==> src/rtl/btn_event_arbiter.sv <==
// Round-robin arbiter that queues one pending press per button and serialises
// them onto a valid/ready command stream, with an idle lockout after each accept.
module btn_event_arbiter #(
  parameter int N_BTN       = 4,
  parameter int LOCKOUT_CYC = 100,
  localparam int ID_W       = $clog2(N_BTN)
) (
  input  logic             clk,
  input  logic             reset,
  input  logic [N_BTN-1:0] i_btn_pulse,
  input  logic             i_ready,
  input  logic             i_clr_overrun,
  output logic             o_valid,
  output logic [ID_W-1:0]  o_btn_id,
  output logic [N_BTN-1:0] o_pending,
  output logic [N_BTN-1:0] o_overrun
);

  // state   | meaning
  // IDLE    | waiting for a pending press, arbitrates when one exists
  // OFFER   | o_valid high, granted id held until accepted
  // HOLDOFF | lockout gap after an accept, presses still queue
  typedef enum logic [1:0] {IDLE, OFFER, HOLDOFF} state_t;

  localparam int CNT_W = (LOCKOUT_CYC > 0) ? $clog2(LOCKOUT_CYC + 1) : 1;
  localparam logic [CNT_W-1:0] CNT_LAST = CNT_W'((LOCKOUT_CYC > 0) ? LOCKOUT_CYC - 1 : 0);

  state_t             state_q, state_d;
  logic [ID_W-1:0]    last_q, last_d;
  logic [ID_W-1:0]    id_q, id_d;
  logic [CNT_W-1:0]   cnt_q, cnt_d;
  logic [N_BTN-1:0]   pend_q, pend_d;
  logic [N_BTN-1:0]   ovr_q, ovr_d;
  logic [N_BTN-1:0]   clr_mask;
  logic               accept;
  logic               found;
  logic [ID_W-1:0]    grant_id;
  logic [ID_W:0]      sum;

  assign o_valid   = (state_q == OFFER);
  assign o_btn_id  = id_q;
  assign o_pending = pend_q;
  assign o_overrun = ovr_q;
  assign accept    = o_valid & i_ready;
  assign clr_mask  = accept ? (N_BTN'(1) << id_q) : '0;

  // Search starts one past the last grant and wraps, so every button gets a turn.
  always_comb begin
    found    = 1'b0;
    grant_id = '0;
    sum      = '0;
    for (int k = 1; k <= N_BTN; k++) begin
      sum = {1'b0, last_q} + (ID_W + 1)'(k);
      if (sum >= (ID_W + 1)'(N_BTN)) sum = sum - (ID_W + 1)'(N_BTN);
      if (!found && pend_q[sum[ID_W-1:0]]) begin
        found    = 1'b1;
        grant_id = sum[ID_W-1:0];
      end
    end
  end

  always_comb begin
    pend_d = (pend_q & ~clr_mask) | i_btn_pulse;
    ovr_d  = (i_clr_overrun ? '0 : ovr_q) | (i_btn_pulse & pend_q & ~clr_mask);
  end

  always_comb begin
    state_d = state_q;
    last_d  = last_q;
    id_d    = id_q;
    cnt_d   = cnt_q;
    case (state_q)
      IDLE: begin
        if (found) begin
          id_d    = grant_id;
          state_d = OFFER;
        end
      end
      OFFER: begin
        if (accept) begin
          last_d  = id_q;
          state_d = (LOCKOUT_CYC > 0) ? HOLDOFF : IDLE;
        end
      end
      HOLDOFF: begin
        if (cnt_q == CNT_LAST) begin
          cnt_d   = '0;
          state_d = IDLE;
        end else begin
          cnt_d = cnt_q + CNT_W'(1);
        end
      end
      default: state_d = IDLE;
    endcase
  end

  always_ff @(posedge clk) begin
    if (reset) begin
      state_q <= IDLE;
      last_q  <= ID_W'(N_BTN - 1);
      id_q    <= '0;
      cnt_q   <= '0;
      pend_q  <= '0;
      ovr_q   <= '0;
    end else begin
      state_q <= state_d;
      last_q  <= last_d;
      id_q    <= id_d;
      cnt_q   <= cnt_d;
      pend_q  <= pend_d;
      ovr_q   <= ovr_d;
    end
  end

endmodule

==> config.mk <==
export PLATFORM = asap7
export DESIGN_NAME = btn_event_arbiter
export DESIGN_NICKNAME = d
export VERILOG_FILES = /design/src/rtl/btn_event_arbiter.sv
export SDC_FILE = /design/constraint.sdc
export NUM_CORES = 1
export LEC_CHECK = 0
export ABC_AREA = 1
export ABC_CLOCK_PERIOD_IN_PS = 440
export BUFFER_PORTS_ARGS = -buffer_cell BUFx2_ASAP7_75t_R
export CAP_MARGIN = 15
export CORE_MARGIN = 2.5
export CORE_UTILIZATION = 35
export CORNER = TC
export DETAILED_ROUTE_END_ITERATION = 16
export GPL_ROUTABILITY_DRIVEN = 0
export PLACE_DENSITY = 0.65
export SLEW_MARGIN = 20
export SYNTH_ARGS = -nofsm -noshare
export SYNTH_HDL_FRONTEND = slang
export SYNTH_SLANG_ARGS = --single-unit
==> constraint.sdc <==
# times in ps, capacitances in fF
create_clock -name clk -period 440 [get_ports clk]
set_input_delay 88 -clock clk [delete_from_list [all_inputs] [get_ports clk]]
set_output_delay 88 -clock clk [all_outputs]
set_load 5 [all_outputs]
==> summary.md, run 1 <==
| Metric | Value |
|---|---|
| Root cell of the clock tree | BUFx2_ASAP7_75t_R |
| Max-capacitance violation count | 0 |
| Setup Crit Path Kind | register to register |
| Area after DPL | 21.1 µm² |
| Pwr per Cell Area | 7580 nW/µm² |
| Fraction of final layout cells with drive strength greater than 1 | 0.320 |
| Leakage power | 0.0177 µW |
| First-pass GRT wire length | 524 µm |
| Die outline area | 151 µm² |
| Sequential cell area fraction in the yosys report | 0.328 |
| Total length of routed wires | 320 µm |
| Post-placement worst setup slack | 160 ps |
| Setup repair bufs after CTS | 0 |
| Number of placement rows | 26 |
| Clock-pin slew on the worst setup and hold paths | 41 ps |
| Syn Std Cell Area | 18.7 µm² |
| Cells after Synth | 159 |
| Fillcell total | 277 |
| Width of the die | 12.3 µm |
| Syn-to-layout area delta | 16.4% |
| Critical Path Source Type | register |
| Req. time, crit path | 481 ps |
| Final setup viols | 0 |
| Hold bufs inserted after CTS | 0 |
| M4 wire length | 19 µm |
| Hold Violations, Final | 0 |
| Initial DRT Pass Iterations | 2 |
| CTS tree | done |
| Topmost layer with routed signal wires | M5 |
| CTS-repair resized insts | 0 |
| Run status | complete, no violations |
| Die outline height | 12.3 µm |
| Antenna cell count | 0 |
| Max VDD drop | 0.00164 V |
| Worst hold path type | input pin to register |
| Synth cell types | 25 |
| Sum of negative setup slack | 0 ps |
| Clk buf depth | 2 |
| Max-slew violation count | 0 |
| Total routing resource utilization after global routing | 0.0268 |
| DP HPWL | 262 µm |
| Setup repair after global routing missed its margin | no |
| Arrival time at the worst endpoint | 322 ps |
| Via count of the first global-routing pass | 1,143 |
| Worst slew pin tran | 137 ps |
| Number of nets at the end of the flow | 187 |
| Flop and latch count out of synthesis | 21 |
| Clock latency on the worst-skew pair | 50 ps |
| Cell area after layout | 21.7 µm² |
| Peak fanout along the critical path | 10 |
| Depth of the CTS H-tree | 1 |
| Number of DRC violations after detailed-routing iteration 0 | 22 |
| Largest net degree at the start of global routing | 18 |
| Detailed-route vias per instance | 5.44 |
| Max-Slew Margin vs Limit | 0.573 |
| Overflow after GRT | 0 |
| Port buffer count | 18 |
| CTS Sinks | 21 |
| Total routed wire length on the M2 layer | 128 µm |
| Setup slack after layout | 159 ps |
| Timing-limited maximum frequency | 3550 MHz |
| Final worst-path cycle share | 0.639 |
| Clock buffer count from CTS | 3 |
| Core Box Area | 50.8 µm² |
| Mean instance size in the synthesized netlist | 0.117 µm² |
| Synthesized net count | 167 |
| Vias | 1,252 |
| Initial standard-cell utilization of the core | 0.368 |
| DRC violations left | 0 |
| Routed len/inst | 1.39 µm |
| Length of routed M3 wiring | 158 µm |
| Final Critical Period | 281 ps |
| Critical Path Sink Type | register |
| Synth warnings | 1 |
| Final worst clock skew | 4.30 ps |
| I/O pins | 19 |
| Count of antenna-violating nets left after detailed routing | 0 |
-- Yosys cell counts --
cell | count | share of area
AND2x2_ASAP7_75t_R | 8 | 0.037
AND3x1_ASAP7_75t_R | 8 | 0.037
AND4x1_ASAP7_75t_R | 2 | 0.011
AO21x1_ASAP7_75t_R | 10 | 0.047
AOI21x1_ASAP7_75t_R | 7 | 0.044
AOI22x1_ASAP7_75t_R | 1 | 0.0078
BUFx12f_ASAP7_75t_R | 1 | 0.014
BUFx2_ASAP7_75t_R | 1 | 0.0039
BUFx3_ASAP7_75t_R | 1 | 0.0047
DFFHQNx1_ASAP7_75t_R | 21 | 0.33
INVx1_ASAP7_75t_R | 25 | 0.059
INVx2_ASAP7_75t_R | 3 | 0.0094
INVx8_ASAP7_75t_R | 1 | 0.0078
NAND2x1_ASAP7_75t_R | 15 | 0.070
NAND2x2_ASAP7_75t_R | 5 | 0.039
NAND3x1_ASAP7_75t_R | 2 | 0.017
NOR2x1_ASAP7_75t_R | 22 | 0.10
NOR2x2_ASAP7_75t_R | 4 | 0.031
OA211x2_ASAP7_75t_R | 2 | 0.012
OA21x2_ASAP7_75t_R | 10 | 0.055
OAI21x1_ASAP7_75t_R | 4 | 0.025
OR3x1_ASAP7_75t_R | 3 | 0.014
OR4x1_ASAP7_75t_R | 1 | 0.0055
XNOR2x2_ASAP7_75t_R | 1 | 0.0086
XOR2x2_ASAP7_75t_R | 1 | 0.0086
-- worst max-delay path, stage by stage, from the launching register on --
cell	delay (ps)
DFFHQNx1_ASAP7_75t_R	116
NOR2x1_ASAP7_75t_R	45
NOR2x2_ASAP7_75t_R	23
NOR2x1_ASAP7_75t_R	19
NOR2x1_ASAP7_75t_R	14
AOI21x1_ASAP7_75t_R	12
NAND2x1_ASAP7_75t_R	18
NAND2x1_ASAP7_75t_R	11
AOI21x1_ASAP7_75t_R	12
-- layer usage --
layer	vias up	track usage
M1	538	-
M2	655	0.0565
M3	38	0.0540
M4	21	0.0130
M5	0	0.00568
M6	0	0
M7	-	0
-- report_power, final --
group	total, µW	switching (µW)	internal (µW)
registers	67.4	6.09	61.3
clock network	49.1	19.6	29.5
logic	48.3	29.1	19.2
total	165	54.8	110
-- layout by cell type (no fill, tap or decap) --
cell type             netlist  layout
INVx1_ASAP7_75t_R          25      25
AND2x2_ASAP7_75t_R          8       8
AND3x1_ASAP7_75t_R          8       8
OAI21x1_ASAP7_75t_R         4       4
NOR2x2_ASAP7_75t_R          4       4
NAND3x1_ASAP7_75t_R         2       2
NAND2x2_ASAP7_75t_R         5       5
AOI21x1_ASAP7_75t_R         7       7
BUFx24_ASAP7_75t_R          0       1
INVx8_ASAP7_75t_R           1       1
AND4x1_ASAP7_75t_R          2       2
BUFx2_ASAP7_75t_R           1      21
AOI22x1_ASAP7_75t_R         1       1
XNOR2x2_ASAP7_75t_R         1       1
OA211x2_ASAP7_75t_R         2       2
OR4x1_ASAP7_75t_R           1       1
AO21x1_ASAP7_75t_R         10      10
XOR2x2_ASAP7_75t_R          1       1
INVx2_ASAP7_75t_R           3       3
OR3x1_ASAP7_75t_R           3       3
NOR2x1_ASAP7_75t_R         22      22
NAND2x1_ASAP7_75t_R        15      15
DFFHQNx1_ASAP7_75t_R       21      21
OA21x2_ASAP7_75t_R         10      10
-- layout make-up --
| type | count | area (µm²) | share of cell area |
|---|---|---|---|
| multi-input cells | 106 | 10.7 | 0.493 |
| flip-flops and latches | 21 | 6.12 | 0.282 |
| well taps | 52 | 1.52 | 0.0698 |
| inverters | 29 | 1.41 | 0.0651 |
| repair buffers | 18 | 1.31 | 0.0604 |
| clock buffers | 4 | 0.656 | 0.0302 |
-- state kept, by name, indices dropped and copies added, names as in the netlist --
register / flops
cnt_q: 7
o_btn_id: 2
last_q: 2
state_q: 2
o_overrun: 4
o_pending: 4
-- worst paths after layout --
| kind | startpoint | endpoint | slack [ps] | cells past startpoint |
|---|---|---|---|---|
| setup reg to reg | last_q[0] | o_btn_id[0] | 159 | 8 |
| setup / recovery | last_q[0] | o_btn_id[0] | 159 | 8 |
| hold reg to reg | cnt_q[6] | cnt_q[6] | 62 | 2 |
| hold / removal | i_btn_pulse[2] | o_pending[2] | 55 | 2 |
-- stage by stage --
step           hold WS [ps]  power [µW]  utilization  std cells
2_1_floorplan          60.8         112            -        159
3_3_place_gp           63.7         119        0.415        226
3_5_place_dp           63.5         119        0.415        226
4_1_cts                53.9         166        0.428        230
5_1_grt                50.5         171        0.428        230
6_report               55.2         165        0.428        230
-- kinds of logic after synthesis --
| group | share of synthesized area |
|---|---|
| compound gates | 0.190 |
| xor+xnor | 0.0172 |
| simple gates | 0.366 |
| flops | 0.328 |
| buf+inv | 0.0984 |
No activity file was read; power rests on OpenSTA's default activity.
==> run 2, diff against run 1 <==
- ABC_AREA: 1 -> 0
- ABC_CLOCK_PERIOD_IN_PS: 440 -> 255
- PLACE_DENSITY: 0.65 -> 0.67
- clock period: 440 -> 255 ps (I/O delays scaled with it)
==> summary.md, run 2 <==
| Metric | Value |
|---|---|
| Number of DRC violations after detailed-routing iteration 0 | 19 |
| Syn-to-layout area delta | 18.3% |
| Fraction of the mapped netlist area in adder cells | 0 |
| Leakage power | 0.0154 µW |
| Final setup viols | 0 |
| Peak fanout along the critical path | 9 |
| Fraction of post-synthesis cell area in the top cell type by area | 0.376 |
| Reg2Reg Setup Slack | 37 ps |
| Critical Path Source Type | register |
| Final non-filler cell total | 202 |
| Setup Crit Path Kind | register to output pin |
| Final worst clock skew | 4.02 ps |
| Initial standard-cell utilization of the core | 0.373 |
| Xor/xnor cell area share of the yosys netlist | 0.00984 |
| Internal power | 147 µW |
| Hold bufs inserted after CTS | 0 |
| Overflow after GRT | 0 |
| Clock latency on the worst-skew pair | 48 ps |
| Die outline height | 11.8 µm |
| Width of the die | 11.8 µm |
| Worst flop-to-flop path endpoint | cnt_q[6] |
| Total length of routed wires | 339 µm |
| Crit Reg-Reg Startpoint | cnt_q[2] |
| Sequential cell area fraction in the yosys report | 0.376 |
| Async S/R FF share, synth | 0 |
| Run status | complete, no violations |
| Clock buffer count from CTS | 3 |
| Req. time, crit path | 204 ps |
| Max-slew violation count | 0 |
| Cell area after layout | 19.3 µm² |
| Main combinational cell family by area after synthesis | simple AND/OR/NAND/NOR gates |
| Critical Path Sink Type | output pin |
| Largest net degree at the start of global routing | 12 |
| Biggest register | cnt_q |
| Die outline area | 140 µm² |
| Most instantiated library cell after synthesis | DFFHQNx1_ASAP7_75t_R |
| Sum of negative setup slack | 0 ps |
| Worst slew pin tran | 69.4 ps |
| CTS Sinks | 21 |
| Total routing resource utilization after global routing | 0.0300 |
| # placed instances | 197 |
| Depth of the CTS H-tree | 1 |
| First-pass GRT wire length | 546 µm |
| Simple-gate share of the synthesized area | 0.264 |
| Max VDD drop | 0.00205 V |
| Largest area contributor in the synthesized netlist | DFFHQNx1_ASAP7_75t_R |
| Number of flip-flops under the largest register name | 7 |
| Synth cell types | 30 |
| Count of antenna-violating nets left after detailed routing | 0 |
| Comb pwr share | 0.258 |
| Max-capacitance violation count | 0 |
| Detailed-route vias per instance | 6.17 |
| Syn Std Cell Area | 16.3 µm² |
| Antenna cell count | 0 |
| Synthesized net count | 140 |
| Worst setup endpoint | o_valid |
| Mean instance size in the synthesized netlist | 0.123 µm² |
| Compound-Gate Fraction of Synth Area | 0.259 |
| Area after DPL | 18.9 µm² |
| Main area contributors after synthesis | DFFHQNx1_ASAP7_75t_R, INVx1_ASAP7_75t_R, NAND2x1_ASAP7_75t_R |
| Switching pwr | 69.5 µW |
| Part of the power in registers | 0.529 |
| Number of placement rows | 24 |
| Clk buf depth | 2 |
| Reg2Reg Depth | 4 |
| Top library cells by usage in the layout, fill and taps aside | BUFx2_ASAP7_75t_R, DFFHQNx1_ASAP7_75t_R, INVx1_ASAP7_75t_R |
| Switching power as a share of total power | 0.321 |
| DRC violations left | 0 |
| Cells after Synth | 132 |
| Setup repair after global routing missed its margin | no |
| Critical Path Start | state_q[0] |
| Hold Violations, Final | 0 |
| Max-Slew Margin vs Limit | 0.783 |
| Timing-limited maximum frequency | 4180 MHz |
| Top_reg_cell synth | DFFHQNx1_ASAP7_75t_R |
| I/O pins | 19 |
| CTS tree | done |
| Pwr per Cell Area | 11,200 nW/µm² |
| Flop and latch count out of synthesis | 21 |
| DP HPWL | 271 µm |
| Via count of the first global-routing pass | 1,201 |
| Arrival time at the worst endpoint | 189 ps |
| Fraction of final layout cells with drive strength greater than 1 | 0.344 |
| Worst hold path type | input pin to register |
| Synth warnings | 1 |
| Number of nets at the end of the flow | 163 |
| Clock-pin slew on the worst setup and hold paths | 37 ps |
| Routed len/inst | 1.68 µm |
| Port buffer count | 18 |
| Core Box Area | 43.7 µm² |
| Most common cell after layout, fill and taps aside | BUFx2_ASAP7_75t_R |
| Clock group share of total power | 0.213 |
| Final Critical Period | 240 ps |
| Synth top cells by count | DFFHQNx1_ASAP7_75t_R, INVx1_ASAP7_75t_R, NAND2x1_ASAP7_75t_R |
| Initial DRT Pass Iterations | 3 |
| Final worst-path cycle share | 0.939 |
| Vias | 1,247 |
| Root cell of the clock tree | BUFx2_ASAP7_75t_R |
-- run 2: cell count changes after synthesis, sizes merged, moves of 2 or more --
cell | previous run | this run
OR5 | 0 | 3
OR3 | 3 | 7
NOR2 | 26 | 3
AO22 | 0 | 2
OR2 | 0 | 2
INV | 29 | 24
OA211 | 2 | 5
NAND2 | 20 | 10
OA21 | 10 | 3
AND3 | 8 | 6
AO32 | 0 | 3
AND4 | 2 | 5
-- run 2: worst min path at each step --
stage                         startpoint           end  slack, ps  depth (start not counted)
after floorplan           i_btn_pulse[1]  o_pending[1]         56                          2
after global placement      o_overrun[1]  o_overrun[1]         63                          2
after detailed placement    o_overrun[1]  o_overrun[1]         64                          2
after CTS                 i_btn_pulse[2]  o_pending[2]         19                          3
after global routing      i_btn_pulse[1]  o_pending[1]         19                          3
final                     i_btn_pulse[1]  o_pending[1]         19                          3
-- run 2: cell families (layout without fill, tap and decap cells) --
group                     Yosys count  count (layout)
and+or+nand+nor                    46              46
AOI/OAI and AO/OA                  36              36
buffers and inverters              28              50
xor gates and xnor gates            1               1
DFF                                21              21
-- run 2: power groups by stage --
stage / combinational (µW) / sequential [µW] / clock, µW
4_1_cts: 56.4 / 114 / 46.8
2_1_floorplan: 44.8 / 117 / 0
5_1_grt: 58.9 / 115 / 48.5
3_5_place_dp: 54.7 / 119 / 0
3_3_place_gp: 54.0 / 119 / 0
6_report: 56.0 / 114 / 46.1
-- run 2: per-layer routing --
metal  wire length (µm)  up-vias  track usage
M1                    -      505            -
M2                  124      662       0.0592
M3                  157       69       0.0590
M4                   49       11       0.0217
M5                    8        0      0.00620
M6                    0        0            0
M7                    0        -            0
-- run 2: worst max-delay path, stage by stage (launching register included) --
cell and delay [ps]:
DFFHQNx1_ASAP7_75t_R 63, INVx2_ASAP7_75t_R 26, AND2x2_ASAP7_75t_R 24, BUFx2_ASAP7_75t_R 27
-- run 2: cell type report --
type / instances / area, µm²
Clock buffer: 4 / 0.292
Fill cell: 231 / 24.5
Inverter: 24 / 1.11
Multi-Input combinational cell: 83 / 8.69
Sequential cell: 21 / 6.12
Tap cell: 48 / 1.40
Timing Repair Buffer: 22 / 1.66
-- run 2: timing repair --
| action | in CTS | in global routing |
|---|---|---|
| endpoints found under the setup margin | 1 | 0 |
| gates resized for setup | 0 | 0 |
| setup buffers | 1 | 0 |
-- run 2: stage by stage --
stage          setup slack (ps)  power, µW  hold WS, ps   util
2_1_floorplan              44.5        162         56.1      -
3_3_place_gp               40.8        173         63.1  0.432
3_5_place_dp               38.1        174         64.0  0.432
4_1_cts                    15.3        218         19.0  0.441
5_1_grt                    9.75        222         18.8  0.441
6_report                   15.5        216         18.9  0.441
==> run 3, diff against run 2 <==
- ABC_AREA: 0 -> 1
- CTS_BUF_LIST: unset -> BUFx4_ASAP7_75t_R BUFx8_ASAP7_75t_R
==> summary.md, run 3 (synthesized netlist as in run 1, its figures left out) <==
| Metric | Value |
|---|---|
| Setup repair bufs after CTS | 0 |
| Worst slew pin tran | 123 ps |
| Timing-limited maximum frequency | 4170 MHz |
| Max VDD drop | 0.00248 V |
| CTS tree | done |
| Clock buffer count from CTS | 3 |
| Total area of multi-input combinational cells | 10.7 µm² |
| Req. time, crit path | 296 ps |
| Run status | complete, no violations |
| Via count of the first global-routing pass | 1,221 |
| Max-slew violation count | 0 |
| Depth of the CTS H-tree | 1 |
| Reg2Reg Depth | 10 |
| Crit Reg-Reg Startpoint | last_q[0] |
| Reg2Reg Setup Slack | 15 ps |
| Clock latency on the worst-skew pair | 53 ps |
| Die outline area | 151 µm² |
| CP Cell Sequence | BUFx6f, INVx8, NAND2x2, AOI21x1, NOR2x2, INVx2, NAND2x2, NOR2x1, NOR2x1, AOI21x1 |
| Initial DRT Pass Iterations | 3 |
| Initial standard-cell utilization of the core | 0.368 |
| Number of buffers and inverters on the critical path | 3 |
| Min Hold Slack | 20.2 ps |
| Clock-pin slew on the worst setup and hold paths | 24 ps |
| Fraction of final layout cells with drive strength greater than 1 | 0.335 |
| Setup repair after global routing missed its margin | no |
| Clk buf depth | 2 |
| Antenna cell count | 0 |
| Total routing resource utilization after global routing | 0.0277 |
| Die outline height | 12.3 µm |
| Detailed-route vias per instance | 5.30 |
| Post-Route Utilization | 0.431 |
| Worst flop-to-flop path endpoint | o_btn_id[1] |
| Number of DRC violations after detailed-routing iteration 0 | 29 |
| Hold Violations, Final | 0 |
| Fillcell total | 281 |
| Arrival time at the worst endpoint | 280 ps |
| Cell area after layout | 21.9 µm² |
| Number of placement rows | 26 |
| Kind of cell adding the most delay to the critical path | simple AND/OR/NAND/NOR gates |
| Worst setup endpoint | o_btn_id[1] |
| Sum of negative setup slack | 0 ps |
| Vias | 1,241 |
| Syn-to-layout area delta | 17.3% |
| First-pass GRT wire length | 553 µm |
| Routed len/inst | 1.36 µm |
| I/O pins | 19 |
| Core Box Area | 50.8 µm² |
| Number of nets at the end of the flow | 191 |
| Sequential standard cell area | 6.12 µm² |
| Leakage power | 0.0181 µW |
| Count of antenna-violating nets left after detailed routing | 0 |
| Area after DPL | 21.3 µm² |
| Final Critical Period | 240 ps |
| Port buffer count | 18 |
| Top library cells by usage in the layout, fill and taps aside | INVx1_ASAP7_75t_R, NOR2x1_ASAP7_75t_R, DFFHQNx1_ASAP7_75t_R |
| Total length of routed wires | 318 µm |
| Max-capacitance violation count | 0 |
| Critical Path Sink Type | register |
| Most common cell after layout, fill and taps aside | INVx1_ASAP7_75t_R |
| Peak per-stage delay on the critical path | 64 ps |
| CTS-repair resized insts | 0 |
| Critical Path Source Type | register |
| Number of flip-flops under the largest register name | 7 |
| Pwr per Cell Area | 11,900 nW/µm² |
| CTS Sinks | 21 |
| Hold bufs inserted after CTS | 0 |
| Final worst clock skew | 3.25 ps |
| Overflow after GRT | 0 |
| Final worst-path cycle share | 0.940 |
| Final setup viols | 0 |
| Setup Crit Path Kind | register to register |
| Peak fanout along the critical path | 8 |
| Cell depth of the worst setup path | 10 |
| Max-Slew Margin vs Limit | 0.616 |
| DRC violations left | 0 |
| Critical Path Start | last_q[0] |
| Critical path's slowest cell | DFFHQNx1_ASAP7_75t_R |
| Biggest register | cnt_q |
| Worst hold path type | input pin to register |
| Width of the die | 12.3 µm |
| Largest net degree at the start of global routing | 18 |
| Root cell of the clock tree | BUFx4_ASAP7_75t_R |
| DP HPWL | 266 µm |
==> run 3: cell types whose count changed in the layout (fill, tap and decap cells not counted), moves of 4 or more <==
cell	before	now
NOR2x1_ASAP7_75t_R	3	22
OA21x2_ASAP7_75t_R	3	10
INVx1_ASAP7_75t_R	20	25
NAND2x1_ASAP7_75t_R	10	15
NAND2x2_ASAP7_75t_R	0	5
BUFx2_ASAP7_75t_R	22	18
BUFx4_ASAP7_75t_R	0	4
NOR2x2_ASAP7_75t_R	0	4
==> run 3: area by class of cell <==
| cell class | instances | share of cell area |
|---|---|---|
| clock buffer | 4 | 0.0186 |
| multi-input combinational | 106 | 0.489 |
| timing repair buffer | 22 | 0.0786 |
| inverter | 29 | 0.0646 |
| tap | 52 | 0.0692 |
| sequential | 21 | 0.280 |
==> run 3: metrics by stage <==
step / std cells / total power, µW / setup WS [ps]
2_1_floorplan: 159 / 193 / 30.0
3_3_place_gp: 228 / 206 / 10.2
3_5_place_dp: 228 / 206 / 7.96
4_1_cts: 232 / 261 / 11.0
5_1_grt: 234 / 271 / 4.35
6_report: 234 / 261 / 15.3
==> run 3: how the worst min path moves through the flow <==
| stage | cells past startpoint | slack, ps | to | from |
|---|---|---|---|---|
| floorplan | 2 | 60 | o_btn_id[0] | reset |
| global route | 2 | 19 | o_pending[1] | i_btn_pulse[1] |
| finish | 2 | 20 | o_pending[3] | i_btn_pulse[3] |
| CTS | 2 | 21 | o_pending[2] | i_btn_pulse[2] |
| global placement | 2 | 63 | cnt_q[6] | cnt_q[6] |
| detailed placement | 2 | 63 | cnt_q[6] | cnt_q[6] |
==> run 3: power breakdown <==
group / total [µW] / leakage [µW] / internal, µW / switching [µW]
clock: 57.9 / 0.000477 / 28.3 / 29.6
sequential: 115 / 0.00468 / 106 / 8.78
combinational: 87.8 / 0.0130 / 35.2 / 52.6
==> run 3: worst register-to-register path, stage delays in order (launching register included) <==
cell	delay [ps]
DFFHQNx1_ASAP7_75t_R	64
BUFx6f_ASAP7_75t_R	32
INVx8_ASAP7_75t_R	14
NAND2x2_ASAP7_75t_R	14
AOI21x1_ASAP7_75t_R	20
NOR2x2_ASAP7_75t_R	20
INVx2_ASAP7_75t_R	14
NAND2x2_ASAP7_75t_R	11
NOR2x1_ASAP7_75t_R	12
NOR2x1_ASAP7_75t_R	15
AOI21x1_ASAP7_75t_R	12
==> run 3: per-layer routing <==
| metal | share of wire | track usage | vias to the layer above | routed length [µm] |
|---|---|---|---|---|
| M7 | 0 | 0 | - | 0 |
| M6 | 0 | 0 | 0 | 0 |
| M5 | 0.063 | 0.0119 | 0 | 20 |
| M4 | 0.038 | 0.00900 | 21 | 12 |
| M3 | 0.49 | 0.0562 | 35 | 156 |
| M2 | 0.40 | 0.0567 | 639 | 127 |
| M1 | - | - | 546 | - |
